**src/rtl/threshold_dac_arb.sv**
```systemverilog
// Round-robin arbiter sharing one multi-channel threshold DAC between N_CH measure
// controllers: per-channel shadow/pending capture, DAC write handshake, settle timing.
module threshold_dac_arb #(
    parameter int N_CH = 4,
    parameter int DW   = 16,
    localparam int CW  = $clog2(N_CH)
) (
    input  logic               clk_i,
    input  logic               arst_i,
    input  logic [N_CH*DW-1:0] ch_threshold_i,
    input  logic [N_CH-1:0]    ch_wre_i,
    output logic [N_CH-1:0]    ch_rdy_o,
    input  logic [15:0]        settle_cycles_i,
    output logic [DW-1:0]      dac_data_o,
    output logic [CW-1:0]      dac_ch_o,
    output logic               dac_wr_o,
    input  logic               dac_busy_i,
    output logic               busy_o,
    output logic [1:0]         state_o
);

    localparam logic [1:0] ST_IDLE   = 2'd0;
    localparam logic [1:0] ST_ISSUE  = 2'd1;
    localparam logic [1:0] ST_BUSY   = 2'd2;
    localparam logic [1:0] ST_SETTLE = 2'd3;

    logic [1:0]                 state_q, state_d;
    logic [N_CH-1:0]            pend_q, pend_d;
    logic [N_CH-1:0][DW-1:0]    shadow_q, shadow_d;
    logic [N_CH-1:0]            rdy_q, rdy_d;
    logic                       wr_q, wr_d;
    logic [DW-1:0]              data_q, data_d;
    logic [CW-1:0]              ch_q, ch_d;
    logic [15:0]                cnt_q, cnt_d;
    logic [CW-1:0]              last_q, last_d;
    logic [CW:0]                pick;
    logic                       complete;

    // Returns {found, index}; searches from last+1 upward so the nearest channel wins.
    function automatic logic [CW:0] rr_pick(input logic [N_CH-1:0] pend,
                                            input logic [CW-1:0] last);
        logic [CW:0]   res;
        int            idx;
        logic [CW-1:0] idx_c;
        res = '0;
        for (int i = N_CH; i >= 1; i--) begin
            idx   = (int'(last) + i) % N_CH;
            idx_c = idx[CW-1:0];
            if (pend[idx_c]) res = {1'b1, idx_c};
        end
        return res;
    endfunction

    always_comb begin
        state_d  = state_q;
        pend_d   = pend_q;
        shadow_d = shadow_q;
        rdy_d    = rdy_q;
        wr_d     = wr_q;
        data_d   = data_q;
        ch_d     = ch_q;
        cnt_d    = cnt_q;
        last_d   = last_q;
        complete = 1'b0;
        pick     = rr_pick(pend_q, last_q);

        for (int k = 0; k < N_CH; k++) begin
            if (ch_wre_i[k]) begin
                shadow_d[k] = ch_threshold_i[k*DW +: DW];
                pend_d[k]   = 1'b1;
                rdy_d[k]    = 1'b0;
            end
        end

        case (state_q)
            ST_IDLE: begin
                if (pick[CW]) begin
                    // Grant uses the pre-capture shadow; a same-cycle write stays pending.
                    data_d = shadow_q[pick[CW-1:0]];
                    ch_d   = pick[CW-1:0];
                    if (!ch_wre_i[pick[CW-1:0]]) pend_d[pick[CW-1:0]] = 1'b0;
                    cnt_d   = settle_cycles_i;
                    wr_d    = 1'b1;
                    state_d = ST_ISSUE;
                end
            end
            ST_ISSUE: begin
                if (dac_busy_i) begin
                    wr_d    = 1'b0;
                    state_d = ST_BUSY;
                end
            end
            ST_BUSY: begin
                if (!dac_busy_i) begin
                    if (cnt_q != 16'd0) state_d = ST_SETTLE;
                    else                complete = 1'b1;
                end
            end
            default: begin
                cnt_d = cnt_q - 16'd1;
                if (cnt_q <= 16'd1) complete = 1'b1;
            end
        endcase

        if (complete) begin
            state_d     = ST_IDLE;
            last_d      = ch_q;
            rdy_d[ch_q] = !pend_d[ch_q];
        end
    end

    always_ff @(posedge clk_i or posedge arst_i) begin
        if (arst_i) begin
            state_q  <= ST_IDLE;
            pend_q   <= '0;
            shadow_q <= '0;
            rdy_q    <= '0;
            wr_q     <= 1'b0;
            data_q   <= '0;
            ch_q     <= '0;
            cnt_q    <= '0;
            last_q   <= CW'(N_CH - 1);
        end else begin
            state_q  <= state_d;
            pend_q   <= pend_d;
            shadow_q <= shadow_d;
            rdy_q    <= rdy_d;
            wr_q     <= wr_d;
            data_q   <= data_d;
            ch_q     <= ch_d;
            cnt_q    <= cnt_d;
            last_q   <= last_d;
        end
    end

    assign ch_rdy_o   = rdy_q;
    assign dac_data_o = data_q;
    assign dac_ch_o   = ch_q;
    assign dac_wr_o   = wr_q;
    assign busy_o     = (state_q != ST_IDLE);
    assign state_o    = state_q;

endmodule

```
**config.mk**
```make
export PLATFORM = ihp-sg13g2
export DESIGN_NAME = threshold_dac_arb
export DESIGN_NICKNAME = d
export VERILOG_FILES = /design/src/rtl/threshold_dac_arb.sv
export SDC_FILE = /design/constraint.sdc
export NUM_CORES = 1
export LEC_CHECK = 0
export ABC_AREA = 1
export BUFFER_PORTS_ARGS = -buffer_cell sg13g2_buf_2
export CAP_MARGIN = 20
export CELL_PAD_IN_SITES_DETAIL_PLACEMENT = 1
export CELL_PAD_IN_SITES_GLOBAL_PLACEMENT = 1
export CORE_AREA = 18 18 173 176
export CTS_BUF_LIST = sg13g2_buf_8
export CTS_CLUSTER_DIAMETER = 60
export DETAILED_ROUTE_END_ITERATION = 10
export DIE_AREA = 0 0 191 194
export GPL_TIMING_DRIVEN = 1
export PLACE_DENSITY_LB_ADDON = 0.1
export SLEW_MARGIN = 20
export SYNTH_ARGS = -nofsm -noshare
export SYNTH_HDL_FRONTEND = slang
export SYNTH_SLANG_ARGS = --single-unit
```
**constraint.sdc**
```tcl
create_clock -name clk_i -period 2.98 [get_ports clk_i]
set_input_delay 0.298 -clock clk_i [delete_from_list [all_inputs] [get_ports clk_i]]
set_output_delay 0.298 -clock clk_i [all_outputs]
set_load 0.01 [all_outputs]
```
**ihp-sg13g2_excerpts/config.mk**
```make
# Some lines of ihp-sg13g2/config.mk
# The design's config.mk overrides what is set with ?=.
export DONT_USE_CELLS += \
sg13g2_lgcp_1 \
sg13g2_sighold \
sg13g2_slgcp_1 \
sg13g2_dfrbp_2
export IO_PLACER_V ?= Metal2
export IO_PLACER_H ?= Metal3
export CORE_MARGIN ?= 17.5
export PLACE_DENSITY ?= 0.65
export MIN_ROUTING_LAYER    ?= Metal2
export MAX_ROUTING_LAYER    ?= Metal5
```
**ihp-sg13g2_excerpts/tech.lef**
```lef
# Some lines of ihp-sg13g2/lef/sg13g2_tech.lef
LAYER Metal1
  TYPE ROUTING ;
  DIRECTION HORIZONTAL ;
  PITCH 0.42 ;
  WIDTH 0.16 ;
END Metal1
LAYER Metal2
  TYPE ROUTING ;
  DIRECTION VERTICAL ;
  PITCH 0.48 ;
  WIDTH 0.20 ;
END Metal2
LAYER Metal3
  TYPE ROUTING ;
  DIRECTION HORIZONTAL ;
  PITCH 0.42 ;
  WIDTH 0.20 ;
END Metal3
LAYER Metal4
  TYPE ROUTING ;
  DIRECTION VERTICAL ;
  PITCH 0.48 ;
  WIDTH 0.20 ;
END Metal4
LAYER Metal5
  TYPE ROUTING ;
  DIRECTION HORIZONTAL ;
  PITCH 0.42 ;
  WIDTH 0.20 ;
END Metal5
# Some lines of ihp-sg13g2/lef/sg13g2_stdcell.lef
SITE CoreSite
  CLASS CORE ;
  SIZE 0.48 BY 3.78 ;
END CoreSite
```
**ihp-sg13g2_excerpts/setRC.tcl**
```tcl
# Some lines of ihp-sg13g2/setRC.tcl
# kohm/um and pF/um, for estimates until the routed wires are extracted.
set_layer_rc -layer Metal2 -resistance 2.53519E-03 -capacitance 1.69121E-04
set_layer_rc -layer Metal3 -resistance 1.54329E-03 -capacitance 1.82832E-04
set_layer_rc -layer Metal4 -resistance 6.31424E-04 -capacitance 1.66454E-04
set_layer_rc -layer Metal5 -resistance 6.84051E-04 -capacitance 8.57431E-05
set_wire_rc -signal -resistance 2.07259E-03 -capacitance 1.73072E-04
set_wire_rc -clock -resistance 2.48603E-03 -capacitance 1.44812E-04
```
**ihp-sg13g2_excerpts/cells.lib**
```liberty
/* Parts of the Liberty data used for synthesis and timing (excerpt, values as in the source).
   Cells: for some kinds of gate, the type with the most instances after synthesis of the first run.
   Some cells of the worst setup path after layout of the first run are included. Delay tables are
   given for some arcs of that path, cut to the rows and columns near its slews and loads. Of an
   arc's conditions, only those that set its delay on the path are kept. Further tables are
   examples, with their first few index points only. Other cells, attributes and tables are omitted.
   */
/* ihp-sg13g2/lib/sg13g2_stdcell_typ_1p20V_25C.lib */
library (sg13g2_stdcell_typ_1p20V_25C) {
  delay_model : table_lookup;
  capacitive_load_unit (1,pf);
  leakage_power_unit : "1pW";
  time_unit : "1ns";
  voltage_unit : "1V";
  nom_temperature : 25;
  nom_voltage : 1.2;
  operating_conditions (sg13g2_stdcell_typ_1p20V_25C) {
    process : 1;
    temperature : 25;
    voltage : 1.2;
  }
  lu_table_template (TIMING_DELAY_7x7ds1) {
    variable_1 : input_net_transition;
    variable_2 : total_output_net_capacitance;
  }
  power_lut_template (passive_POWER_7x1ds1) {
    variable_1 : input_transition_time;
  }
  cell (sg13g2_a221oi_1) {
    area : 14.5152;
    pin (Y) {
      direction : "output";
      function : "!((A1*A2)+(B1*B2)+C1)";
      timing () {
        related_pin : "A1";
        timing_sense : negative_unate;
        timing_type : combinational;
        when : "(A2 * !B1 * !B2 * !C1)";
        cell_fall (TIMING_DELAY_7x7ds1) {
          index_1 ("0.0966, 0.174, 0.3294");
          index_2 ("0.001, 0.0234, 0.039");
          values ( \
            "0.0874307, 0.193523, 0.25923", \
            "0.111719, 0.232021, 0.300224", \
            "0.147314, 0.294523, 0.372509" \
          );
        }
      }
    }
    pin (A1) {
      direction : "input";
      capacitance : 0.00296655;
    }
    pin (A2) {
      direction : "input";
      capacitance : 0.00300247;
    }
    pin (B1) {
      direction : "input";
      capacitance : 0.00292453;
    }
    pin (B2) {
      direction : "input";
      capacitance : 0.00302059;
    }
    pin (C1) {
      direction : "input";
      capacitance : 0.0028559;
    }
  }
  cell (sg13g2_and2_1) {
    area : 9.072;
    pin (X) {
      direction : "output";
      function : "(A*B)";
      timing () {
        related_pin : "B";
        timing_sense : positive_unate;
        timing_type : combinational;
        cell_fall (TIMING_DELAY_7x7ds1) {
          index_1 ("0.0966, 0.174");
          index_2 ("0.001, 0.0234");
          values ( \
            "0.0973659, 0.155017", \
            "0.120862, 0.179861" \
          );
        }
      }
    }
    pin (A) {
      direction : "input";
      capacitance : 0.00254256;
    }
    pin (B) {
      direction : "input";
      capacitance : 0.00253612;
    }
  }
  cell (sg13g2_dfrbpq_1) {
    area : 48.9888;
    cell_leakage_power : 510.516;
    pin (Q) {
      direction : "output";
      function : "IQ";
      timing () {
        related_pin : "CLK";
        timing_sense : non_unate;
        timing_type : rising_edge;
        cell_rise (TIMING_DELAY_7x7ds1) {
          index_1 ("0.0186, 0.0966, 0.174");
          index_2 ("0.0234, 0.039, 0.0648, 0.108");
          values ( \
            "0.221556, 0.264872, 0.336742, 0.456284", \
            "0.259702, 0.303134, 0.374646, 0.494267", \
            "0.28525, 0.328671, 0.400172, 0.519756" \
          );
        }
      }
    }
    pin (CLK) {
      direction : "input";
      capacitance : 0.00276968;
      internal_power () {
        rise_power (passive_POWER_7x1ds1) {
          index_1 ("0.0186, 0.0966");
          values ( \
            "0.0110468, 0.0106605" \
          );
        }
      }
    }
    pin (D) {
      direction : "input";
      capacitance : 0.00141962;
    }
    pin (RESET_B) {
      direction : "input";
      capacitance : 0.00508666;
    }
    ff (IQ,IQN) {
      clear : "RESET_B'";
      clocked_on : "CLK";
      next_state : "D";
    }
  }
  cell (sg13g2_inv_1) {
    area : 5.4432;
    cell_leakage_power : 63.0032;
    pin (Y) {
      direction : "output";
      function : "!(A)";
    }
    pin (A) {
      direction : "input";
      capacitance : 0.00286745;
    }
  }
  cell (sg13g2_mux2_1) {
    area : 18.144;
    cell_leakage_power : 246.339;
    pin (X) {
      direction : "output";
      function : "(!S*A0)+(S*A1)";
    }
    pin (A0) {
      direction : "input";
      capacitance : 0.00278055;
    }
    pin (A1) {
      direction : "input";
      capacitance : 0.00288461;
    }
    pin (S) {
      direction : "input";
      capacitance : 0.00505031;
    }
  }
  cell (sg13g2_nand2_2) {
    area : 10.8864;
    pin (Y) {
      direction : "output";
      function : "!(A*B)";
      timing () {
        related_pin : "B";
        timing_sense : negative_unate;
        timing_type : combinational;
        cell_rise (TIMING_DELAY_7x7ds1) {
          index_1 ("0.0186, 0.0966, 0.174");
          index_2 ("0.001, 0.0468");
          values ( \
            "0.0246127, 0.0903247", \
            "0.0487727, 0.133504", \
            "0.0611994, 0.168046" \
          );
        }
      }
    }
    pin (A) {
      direction : "input";
      capacitance : 0.00559162;
    }
    pin (B) {
      direction : "input";
      capacitance : 0.00571313;
    }
  }
  cell (sg13g2_nor2_2) {
    area : 10.8864;
    pin (Y) {
      direction : "output";
      function : "!(A+B)";
      timing () {
        related_pin : "B";
        timing_sense : negative_unate;
        timing_type : combinational;
        cell_rise (TIMING_DELAY_7x7ds1) {
          index_1 ("0.0186, 0.0966, 0.174");
          index_2 ("0.0234, 0.039, 0.0648");
          values ( \
            "0.0993172, 0.144975, 0.219761", \
            "0.133242, 0.179925, 0.255235", \
            "0.161613, 0.212425, 0.289809" \
          );
        }
      }
    }
    pin (A) {
      direction : "input";
      capacitance : 0.00580332;
    }
    pin (B) {
      direction : "input";
      capacitance : 0.00560432;
    }
  }
  cell (sg13g2_xnor2_1) {
    area : 14.5152;
    pin (Y) {
      direction : "output";
      function : "!(A^B)";
      timing () {
        related_pin : "A";
        timing_sense : non_unate;
        timing_type : combinational;
        cell_rise (TIMING_DELAY_7x7ds1) {
          index_1 ("0.0966, 0.174, 0.3294");
          index_2 ("0.001, 0.0234");
          values ( \
            "0.0819378, 0.218583", \
            "0.0990472, 0.246367", \
            "0.12188, 0.295512" \
          );
        }
      }
    }
    pin (A) {
      direction : "input";
      capacitance : 0.00562179;
    }
    pin (B) {
      direction : "input";
      capacitance : 0.00508831;
    }
  }
}
```
### Cells and area after synthesis of the first run, for the excerpt's cell types

Instances and area
* dfrbpq_1: count 111, area 5437.8 µm²
* mux2_1: count 64, area 1161.2 µm²
* inv_1: count 60, area 326.6 µm²
* a221oi_1: count 16, area 232.2 µm²
* nand2_2: count 11, area 119.8 µm²
* nor2_2: count 9, area 98.0 µm²
* and2_1: count 7, area 63.5 µm²
* xnor2_1: count 2, area 29.0 µm²
* other types (22): count 251, area 2243.7 µm²
* all cells: count 531, area 9711.8 µm²

### Cell delays on the worst setup path of the routed design of the first run

With extracted wires. A load is pins plus wire; the timer also models wire resistance, so a delay can differ from the table's value at that load.

* path kind: register to register
* clock arrival at the launching flip-flop: 0.2354 ns

Arcs
* dfrbpq_1: pins CLK->Q, edge in and out rise->rise, input wire delay 0.0000 ns, slew at the input 0.0332 ns, load 0.0629 pF, arc delay 0.3382 ns
* xnor2_1: pins A->Y, edge in and out rise->rise, input wire delay 0.0005 ns, slew at the input 0.2584 ns, load 0.0144 pF, arc delay 0.2081 ns
* nand2_1: pins A->Y, edge in and out rise->fall, input wire delay 0.0001 ns, slew at the input 0.1649 ns, load 0.0130 pF, arc delay 0.1350 ns
* and2_1: pins B->X, edge in and out fall->fall, input wire delay 0.0003 ns, slew at the input 0.1075 ns, load 0.0104 pF, arc delay 0.1248 ns
* and2_1: pins A->X, edge in and out fall->fall, input wire delay 0.0000 ns, slew at the input 0.0432 ns, load 0.0089 pF, arc delay 0.0868 ns
* nand2_2: pins B->Y, edge in and out fall->rise, input wire delay 0.0001 ns, slew at the input 0.0378 ns, load 0.0153 pF, arc delay 0.0525 ns
* nand2_2: pins A->Y, edge in and out rise->fall, input wire delay 0.0001 ns, slew at the input 0.0501 ns, load 0.0228 pF, arc delay 0.0880 ns
* buf_1: pins A->X, edge in and out fall->fall, input wire delay 0.0003 ns, slew at the input 0.0813 ns, load 0.0234 pF, arc delay 0.1351 ns
* nor2_2: pins B->Y, edge in and out fall->rise, input wire delay 0.0002 ns, slew at the input 0.0790 ns, load 0.0246 pF, arc delay 0.1290 ns
* buf_1: pins A->X, edge in and out rise->rise, input wire delay 0.0005 ns, slew at the input 0.1199 ns, load 0.0316 pF, arc delay 0.1783 ns
* buf_1: pins A->X, edge in and out rise->rise, input wire delay 0.0005 ns, slew at the input 0.1346 ns, load 0.0449 pF, arc delay 0.2194 ns
* a221oi_1: pins A1->Y, edge in and out rise->fall, input wire delay 0.0008 ns, slew at the input 0.1879 ns, load 0.0061 pF, arc delay 0.1428 ns
* a22oi_1: pins B2->Y, edge in and out fall->rise, input wire delay 0.0001 ns, slew at the input 0.1099 ns, load 0.0035 pF, arc delay 0.0959 ns

* arrival time: 2.1728 ns
* data required time: 3.0861 ns
* slack: 0.9133 ns

==> results of run 1 <==
-- metal layers --
layer	GRT usage, %	wire length, µm
Metal4	0.0737	238
Metal3	13.2	10100
Metal2	20.6	11900
Metal5	0	0
-- cell families (layout without fill, tap and decap cells) --
group / Yosys count / count (layout) / synth area share, %
xor+xnor: 3 / 3 / 0.448
buf+inv: 86 / 236 / 6.09
simple gates: 166 / 166 / 14.7
compound gates: 101 / 101 / 10.8
flops: 111 / 111 / 56.0
mux: 64 / 64 / 12.0
-- final timing paths --
path,to,cells past startpoint
setup / recovery,dac_data_o[4],12
hold / removal,shadow_q[8],2
setup reg to reg,dac_data_o[4],12
hold reg to reg,ch_rdy_o[3],2
max in group asynchronous,dac_ch_o[0],5
min in group asynchronous,shadow_q[32],2
-- placed cells by master (no fill, tap or decap), types with 9 or more instances in the layout --
master and instances:
nor2b_1 17, nor2_1 33, a221oi_1 16, inv_1 61, nand2_1 49, nand3_1 17, buf_8 17, buf_1 44
nor2_2 9, o21ai_1 35, nand2_2 11, mux2_1 64, dfrbpq_1 111, buf_2 112, a21oi_1 28, a22oi_1 18
-- per-stage QoR --
step | setup slack, ns | std cells | hold slack [ns]
6_report | 0.913 | 681 | 0.250
5_1_grt | 0.728 | 681 | 0.222
4_1_cts | 0.939 | 681 | 0.228
3_5_place_dp | 0.961 | 663 | 0.294
3_3_place_gp | 1.11 | 663 | 0.290
2_1_floorplan | 0.569 | 531 | 0.270
-- power groups by stage --
stage	Combinational, mW	Clock [mW]	Sequential, mW
3_5_place_dp	1.11	0	2.62
2_1_floorplan	0.705	0	2.60
4_1_cts	1.11	0.783	2.60
6_report	1.10	0.766	2.60
5_1_grt	1.24	0.832	2.63
3_3_place_gp	1.08	0	2.61
-- flip-flops by register name (all words and copies together) (netlist names) --
register    flops
dac_data_o     16
dac_ch_o        2
state_o         2
cnt_q          16
ch_rdy_o        4
dac_wr_o        1
shadow_q       64
pend_q          4
last_q          2
-- critical path, cell delays in order, from the launching register on --
cell	delay [ns]
dfrbpq_1	0.34
xnor2_1	0.21
nand2_1	0.13
and2_1	0.12
and2_1	0.09
nand2_2	0.05
nand2_2	0.09
buf_1	0.14
nor2_2	0.13
buf_1	0.18
buf_1	0.22
a221oi_1	0.14
a22oi_1	0.10
-- area by class of cell --
cell class | count | area [µm²]
clock buffer | 17 | 401
clock inverter | 1 | 5.44
fill | 1612 | 12700
inverter | 62 | 352
multi-input combinational | 334 | 3680
sequential | 111 | 5440
timing repair buffer | 156 | 1340
==> key figures, run 1 <==
Status
  – Status: finished, violations left
  – Failing checks: max-fanout violations

Placed design
  – Placer's final routability congestion estimate: 0.513
  – Placement Cell Area: ~0.011 mm²
  – Post-DP HPWL: 17800 µm
  – Buffers on Ports: 112

Worst setup path
  – CP arrival: roughly 2.2 ns
  – Critical Path RT: 3.09 ns
  – Setup slack, reg-to-reg: 0.91 ns
  – Nature of the critical path endpoint: flip-flop
  – Startpoint type of the worst setup path: flip-flop
  – Launching point of the worst reg2reg path: last_q[0]
  – Crit-path max FO: 8
  – Critical path class: flip-flop to flip-flop
  – Crit. Startpoint: last_q[0]

Global routing
  – Initial antenna violation count: 0
  – First-pass GRT wire length: 34100 µm
  – GRT Resource Usage Total: 8.26%
  – Vias in the first global route: roughly 4800
  – Pin count of the biggest net entering global routing: 17
  – Grt ovf: 0

Synth
  – Main synth FF type: dfrbpq_1
  – Avg Inst Size Synth: 18.3 µm²
  – Most instantiated library cell after synthesis: dfrbpq_1
  – Post-synth top area share: 56.0%
  – Synthesized Nets: just over 600
  – Flops & latches, synth: 111
  – Most area-hungry cell type in the Yosys netlist: dfrbpq_1
  – Post-synthesis sequential area ratio: 56.0%
  – Synth Cell Area: 0.00971 mm²
  – Count of cell types in the netlist: 30
  – Synth area leaders: dfrbpq_1 (56%), mux2_1 (12%), nand2_1 (3.7%)
  – Cell count after synthesis: 531
  – Ys Warns: 1
  – Synth cell count leaders: dfrbpq_1 (111), mux2_1 (64), inv_1 (60)

Routing
  – Post-DR vias/cell: 6.24
  – Drt drc: 0
  – DR vias: 4249
  – DR iter-0 viols: 213
  – Total iterations of the first detailed-routing run: 4
  – Post-DR wirelength/cell: 32.5 µm
  – Antenna Nets Post-Route: 0
  – Final wirelength: 22100 µm

Power
  – Internal power: around 3.3 mW
  – Clk network pwr share: between 10% and 20%
  – Sequential power share: between 50% and 60%
  – P per Cell Area: 398 mW/mm²
  – Combinational share of power: 24.6%
  – Sw frac: between 20% and 30%
  – Total leakage power: roughly 800 nW
  – Tot Pwr: 4.46 mW
  – Switching power: 1.15 mW
  – Maximum VDD drop: 4.47 mV

Run
  – Max cap viols: 0

Timing
  – Tcrit/Tclk final: 69.4%
  – Worst slew pin tran: 0.333 ns
  – Max Clk Rate: 0.484 GHz
  – Final Hold Viols: 0
  – Worst Skew: 0.00342 ns
  – Setup TNS: 0 ns
  – Final Max Slew Viols: 0
  – Fin crit period: 2.07 ns
  – RSZ-0062 raised after global routing: false
  – Final setup viols: 0
  – Max_slew headroom: 86.7%
  – Pins over their fanout limit: 1

Cells and area
  – Fin util: 46.8%
  – Post-route cell area: 0.0112 mm²
  – Post-layout nets: 769
  – Area Growth Syn to Fin: 15.5%
  – Layout cell share with drive strength beyond 1: ~22%
  – Antenna cells: 0

Min path
  – Min-delay src: ch_threshold_i[8]
  – HP Class: primary input to flip-flop

CTS
  – Clock Pin Slew Worst Setup and Hold Paths: 0.03 ns
  – Sinks on Clock Net: 111
  – CTS resizes: 0
  – Max Root-Sink Buffers: 2
  – Clock root buffer: buf_8
  – Post-CTS setup buffers: 0
  – CTS tree: built
  – Num CTS Buffers: 17
  – Cts hold-fix bufs: 0
  – CTS H-tree lvls: 4
  – Clock latency on the worst-skew pair: 0.24 ns

Die
  – # Taps: 0
  – Core ar.: 0.0240 mm²
  – I/O pin count: between 100 and 150
  – Die Y: ~190 µm
  – Die X-Extent: between 150 and 200 µm
  – Rows: 41
  – Initial Util: 40.5%
  – Die area: 0.0371 mm²
No activity file was read; power rests on OpenSTA's default activity.
==> inputs of run 2 (changes only) <==
clock period = 1.8 ns   (was 2.98 ns; I/O delays follow)
==> key figures, run 2 (same netlist as run 1, synthesis figures left out) <==
Die
  – I/O pin count: 113
  – Core ar.: 0.0240 mm²
  – Die Y: 194 µm
  – Rows: just over 40
  – # Taps: 0
  – Initial Util: 40.5%
  – Die area: 0.0371 mm²
  – Die X-Extent: 191 µm

Global routing
  – First-pass GRT wire length: 33600 µm
  – Initial antenna violation count: 0
  – Pin count of the biggest net entering global routing: 17
  – Vias in the first global route: about 4800
  – GRT Resource Usage Total: 8.12%
  – Grt ovf: 0

Worst setup path
  – Critical path class: flip-flop to flip-flop
  – Nature of the critical path endpoint: flip-flop
  – Worst reg2reg path depth: 15
  – Startpoint type of the worst setup path: flip-flop
  – Reg-to-Reg End: ch_rdy_o[2]
  – Setup crit end: ch_rdy_o[2]
  – Launching point of the worst reg2reg path: last_q[0]
  – Crit. Startpoint: last_q[0]
  – CP arrival: 1.77 ns
  – Setup slack, reg-to-reg: 0.14 ns
  – Crit-path max FO: 8
  – Critical Path RT: roughly 1.9 ns

Timing
  – Tcrit/Tclk final: 92.0%
  – Fin crit period: between 1.5 and 2 ns
  – Worst Skew: between 0.008 and 0.009 ns
  – Final Hold Viols: 0
  – Hold WS: approximately 0.13 ns
  – Pins over their fanout limit: 1
  – RSZ-0062 raised after global routing: false
  – Max Clk Rate: 0.604 GHz
  – Worst slew pin tran: 0.308 ns
  – Max_slew headroom: 87.7%
  – Final setup viols: 0
  – Final Max Slew Viols: 0
  – Setup TNS: 0 ns

CTS
  – Clock latency on the worst-skew pair: 0.24 ns
  – Clock root buffer: buf_8
  – Cts hold-fix bufs: 0
  – Max Root-Sink Buffers: 2
  – CTS H-tree lvls: 4
  – CTS tree: built
  – Clock Pin Slew Worst Setup and Hold Paths: approximately 0.03 ns
  – Sinks on Clock Net: 111
  – Num CTS Buffers: 17

Routing
  – Metal4 wire len: approximately 320 µm
  – Drt drc: 0
  – Wire length on Metal2: 11900 µm
  – DR iter-0 viols: 182
  – Antenna Nets Post-Route: 0
  – Total iterations of the first detailed-routing run: 6
  – Post-DR wirelength/cell: about 31 µm
  – DR vias: 4306
  – Post-DR vias/cell: 6.08
  – Final wirelength: 22100 µm
  – Metal3 wire len: just under 10000 µm

Cells and area
  – Most common cell after layout, fill and taps aside: buf_2
  – Most flop-heavy register: shadow_q
  – Most frequent cells in the layout: buf_2 (120), dfrbpq_1 (110), mux2_1 (64)
  – Post-layout nets: 796
  – Number of flip-flops in the largest register: 64
  – Antenna cells: 0
  – Area Growth Syn to Fin: 18.3%
  – Layout cell share with drive strength beyond 1: 24.2%

Power
  – Internal power: 5.55 mW
  – Clk network pwr share: 17.0%
  – Total leakage power: 782 nW
  – Sw frac: 26.2%
  – Switching power: 1.97 mW
  – Combinational share of power: about a quarter
  – P per Cell Area: 655 mW/mm²
  – Maximum VDD drop: 13.0 mV
  – Sequential power share: 56.9%

Placed design
  – Post-DP HPWL: 17700 µm
  – Placer's final routability congestion estimate: 0.513
  – Buffers on Ports: 112

Run
  – Max cap viols: 0

Status
  – Status: finished, violations left
  – Failing checks: max-fanout violations

Min path
  – HP Class: primary input to flip-flop
==> run 2: changes by cell type in the layout (fill, tap and decap cells not counted), sizes merged <==
cell and delta:
buf +27
==> run 2: worst min-delay path by stage <==
stage	startpoint	to	slack, ns	cells after the start
final	ch_threshold_i[40]	shadow_q[40]	0.13	2
after global routing	ch_threshold_i[40]	shadow_q[40]	0.10	2
after CTS	ch_threshold_i[42]	shadow_q[42]	0.11	2
after detailed placement	dac_data_o[15]	dac_data_o[15]	0.29	2
after global placement	dac_data_o[6]	dac_data_o[6]	0.29	2
after floorplan	cnt_q[12]	cnt_q[12]	0.27	2
==> run 2: what timing repair did <==
action,4_1_cts,5_1_grt
setup endpoints to repair,0,20
setup buffers,0,14
resized for setup,0,9
==> run 2: power groups by stage <==
stage / Sequential, mW / Clock, mW / Combinational, mW
CTS: 4.29 / 1.30 / 1.94
global placement: 4.31 / 0 / 1.87
detailed placement: 4.32 / 0 / 1.92
floorplan: 4.29 / 0 / 1.17
global route: 4.33 / 1.38 / 2.21
finish: 4.28 / 1.28 / 1.97
==> run 2: stage by stage <==
step / area [µm²] / std cells / utilization (%) / setup slack (ns) / power [mW]
global placement: 10900 / 676 / 45.7 / 0.123 / 6.18
detailed placement: 10900 / 676 / 45.7 / 0.0185 / 6.24
finish: 11500 / 708 / 48.0 / 0.145 / 7.52
global route: 11500 / 708 / 48.0 / 0.00451 / 7.93
floorplan: 9710 / 531 / - / 0.355 / 5.45
CTS: 11300 / 694 / 47.3 / 0.00354 / 7.53
==> run 2: area by class of cell <==
cell class                 count  area (µm²)
clock inverter                 1        5.44
multi-input combinational    334        3720
fill                        1613       12500
sequential                   111        5440
timing repair buffer         183        1560
clock buffer                  17         401
inverter                      62         354
==> run 2: metal layers <==
metal / track usage, % / up-vias / part of all wire, %
Metal1: - / 2247 / -
Metal2: 20.3 / 2019 / 54
Metal3: 12.9 / 40 / 45
Metal4: 0.184 / 0 / 1.5
Metal5: 0 / - / 0
==> run 2: worst max-delay path, stage by stage, from the launching register on <==
cell and delay (ns):
dfrbpq_2 0.26, xor2_1 0.18, nand2_1 0.10, and2_1 0.09, and2_1 0.08, nand2_2 0.04, nand2_2 0.10, nand3_1 0.07
nand2_2 0.05, nor2_2 0.13, nand2_2 0.09, nand3_1 0.05, nand2_1 0.07, nor2_2 0.13, nand2_2 0.07, nand2_1 0.04
==> inputs of run 3 (changes only) <==
CELL_PAD_IN_SITES_DETAIL_PLACEMENT = not set   (was 1)
CELL_PAD_IN_SITES_GLOBAL_PLACEMENT = not set   (was 1)
PLACE_DENSITY = 0.65   (was not set)
PLACE_DENSITY_LB_ADDON = not set   (was 0.1)
==> key figures, run 3 (same netlist as run 1, synthesis figures left out) <==
Timing
  – RSZ-0062 raised after global routing: false
  – Worst slew pin tran: about 0.27 ns
  – Setup ws final: 0.143 ns
  – Final setup viols: 0
  – Setup TNS: 0 ns
  – Final Max Slew Viols: 0
  – Max_slew headroom: roughly nine tenths
  – Hold WS: 0.133 ns
  – Max Clk Rate: 0.603 GHz
  – Final Hold Viols: 0
  – Tcrit/Tclk final: 92.1%
  – Fin crit period: about 1.7 ns
  – Pins over their fanout limit: 1
  – Worst Skew: approximately 0.0034 ns

Worst setup path
  – Nature of the critical path endpoint: flip-flop
  – Crit-path cells: xor2_1 > nand2_2 > nand3_1 > nand3_1 > nand2_2 > nand2_2 > buf_2 > nor2_2 > buf_1 > a221oi_1 > a22oi_1
  – Critical path's top delay family: simple AND/OR/NAND/NOR gates
  – Crit path buf inv count: 2
  – Critical Path RT: between 1.5 and 2 ns
  – CP max-delay cell: dfrbpq_2
  – CP dominant cell by count: nand2_2
  – Setup slack, reg-to-reg: 0.14 ns
  – Critical path class: flip-flop to flip-flop
  – Startpoint type of the worst setup path: flip-flop
  – Crit-path max FO: 8
  – CP arrival: 1.76 ns
  – Worst path max stage delay: 0.26 ns

Power
  – Maximum VDD drop: 8.29 mV
  – P per Cell Area: 649 mW/mm²
  – Total leakage power: 853 nW

Cells and area
  – Most flop-heavy register: shadow_q
  – Antenna cells: 0
  – Most common cell after layout, fill and taps aside: buf_2
  – Post-layout nets: 784
  – Number of flip-flops in the largest register: 64
  – Area Growth Syn to Fin: 16.8%
  – Fin cells: 696
  – Most frequent cells in the layout: buf_2 (115), dfrbpq_1 (110), mux2_1 (64)
  – Layout cell share with drive strength beyond 1: 22.7%

Global routing
  – First-pass GRT wire length: around 31000 µm
  – Pin count of the biggest net entering global routing: 17
  – Grt ovf: 0
  – GRT Resource Usage Total: 7.57%
  – Vias in the first global route: 4621
  – Initial antenna violation count: 0

Status
  – Status: finished, violations left
  – Failing checks: max-fanout violations

Routing
  – Final wirelength: 20500 µm
  – Total iterations of the first detailed-routing run: 5
  – Post-DR vias/cell: between 6 and 7
  – Metal4 wire len: 601 µm
  – DR vias: 4299
  – DR iter-0 viols: 241
  – Wire length on Metal2: ~11000 µm
  – Antenna Nets Post-Route: 0
  – Post-DR wirelength/cell: ~29 µm
  – Drt drc: 0
  – Metal3 wire len: 8890 µm

Die
  – Rows: 41
  – Die Y: a little under 200 µm
  – Core ar.: approximately 0.024 mm²
  – Initial Util: 40.5%
  – # Taps: 0
  – Die X-Extent: 191 µm
  – I/O pin count: 113
  – Die area: 0.0371 mm²

Placed design
  – Placer's final routability congestion estimate: 0.505
  – Placed insts: 675
  – Post-place setup slack: just over 0.05 ns
  – Post-DP HPWL: approximately 17000 µm
  – Buffers on Ports: around 110

Run
  – Max cap viols: 0

CTS
  – CTS tree: built
  – CTS H-tree lvls: 4
  – Clock latency on the worst-skew pair: 0.23 ns
  – Clock root buffer: buf_8
  – Sinks on Clock Net: 111
  – Num CTS Buffers: 17
  – Max Root-Sink Buffers: 2
  – Clock Pin Slew Worst Setup and Hold Paths: 0.03 ns
  – Cts hold-fix bufs: 0

Min path
  – HP Class: primary input to flip-flop
[run 3: cell types whose count changed in the layout (fill, tap and decap cells not counted), sizes merged]
cell | previous run | this run
buf | 200 | 188
[run 3: final cells by class]
| class | instances | area, µm² |
|---|---|---|
| clock buffers | 17 | 401 |
| clock inverters | 1 | 5.44 |
| repair buffers | 171 | 1450 |
| inverters | 62 | 354 |
| flip-flops and latches | 111 | 5440 |
| multi-input cells | 334 | 3690 |
| fillers | 1405 | 12600 |
[run 3: metrics by stage]
stage	util [%]	area, µm²	total power [mW]
finish	47.4	11300	7.37
global route	47.4	11300	7.72
CTS	47.2	11300	7.38
detailed placement	45.5	10900	6.11
global placement	45.5	10900	6.08
floorplan	-	9710	5.45
[run 3: worst paths after layout]
kind | endpoint | start | cells after the start
hold / removal | shadow_q[1] | ch_threshold_i[1] | 2
hold reg to reg | dac_data_o[3] | dac_data_o[3] | 2
setup / recovery | dac_data_o[14] | last_q[0] | 11
setup reg to reg | dac_data_o[14] | last_q[0] | 11
min in group asynchronous | dac_data_o[0] | arst_i | 2
max in group asynchronous | shadow_q[33] | arst_i | 4
[run 3: timing repair]
| action | CTS | global route |
|---|---|---|
| resized for setup | 0 | 2 |
| endpoints found under the setup margin | 0 | 19 |
| hold endpoints to repair | 0 | 0 |
| setup buffers | 0 | 3 |
[run 3: layer usage]
layer,share of wire (%),GRT usage (%)
Metal5,0.24,0
Metal4,2.9,0.184
Metal2,53,19.1
Metal3,43,11.9
[run 3: power by group]
part	total (mW)	internal (mW)	switching, mW
registers	4.28	4.05	0.233
clock network	1.27	0.691	0.575
logic	1.82	0.755	1.06
total	7.37	5.49	1.87
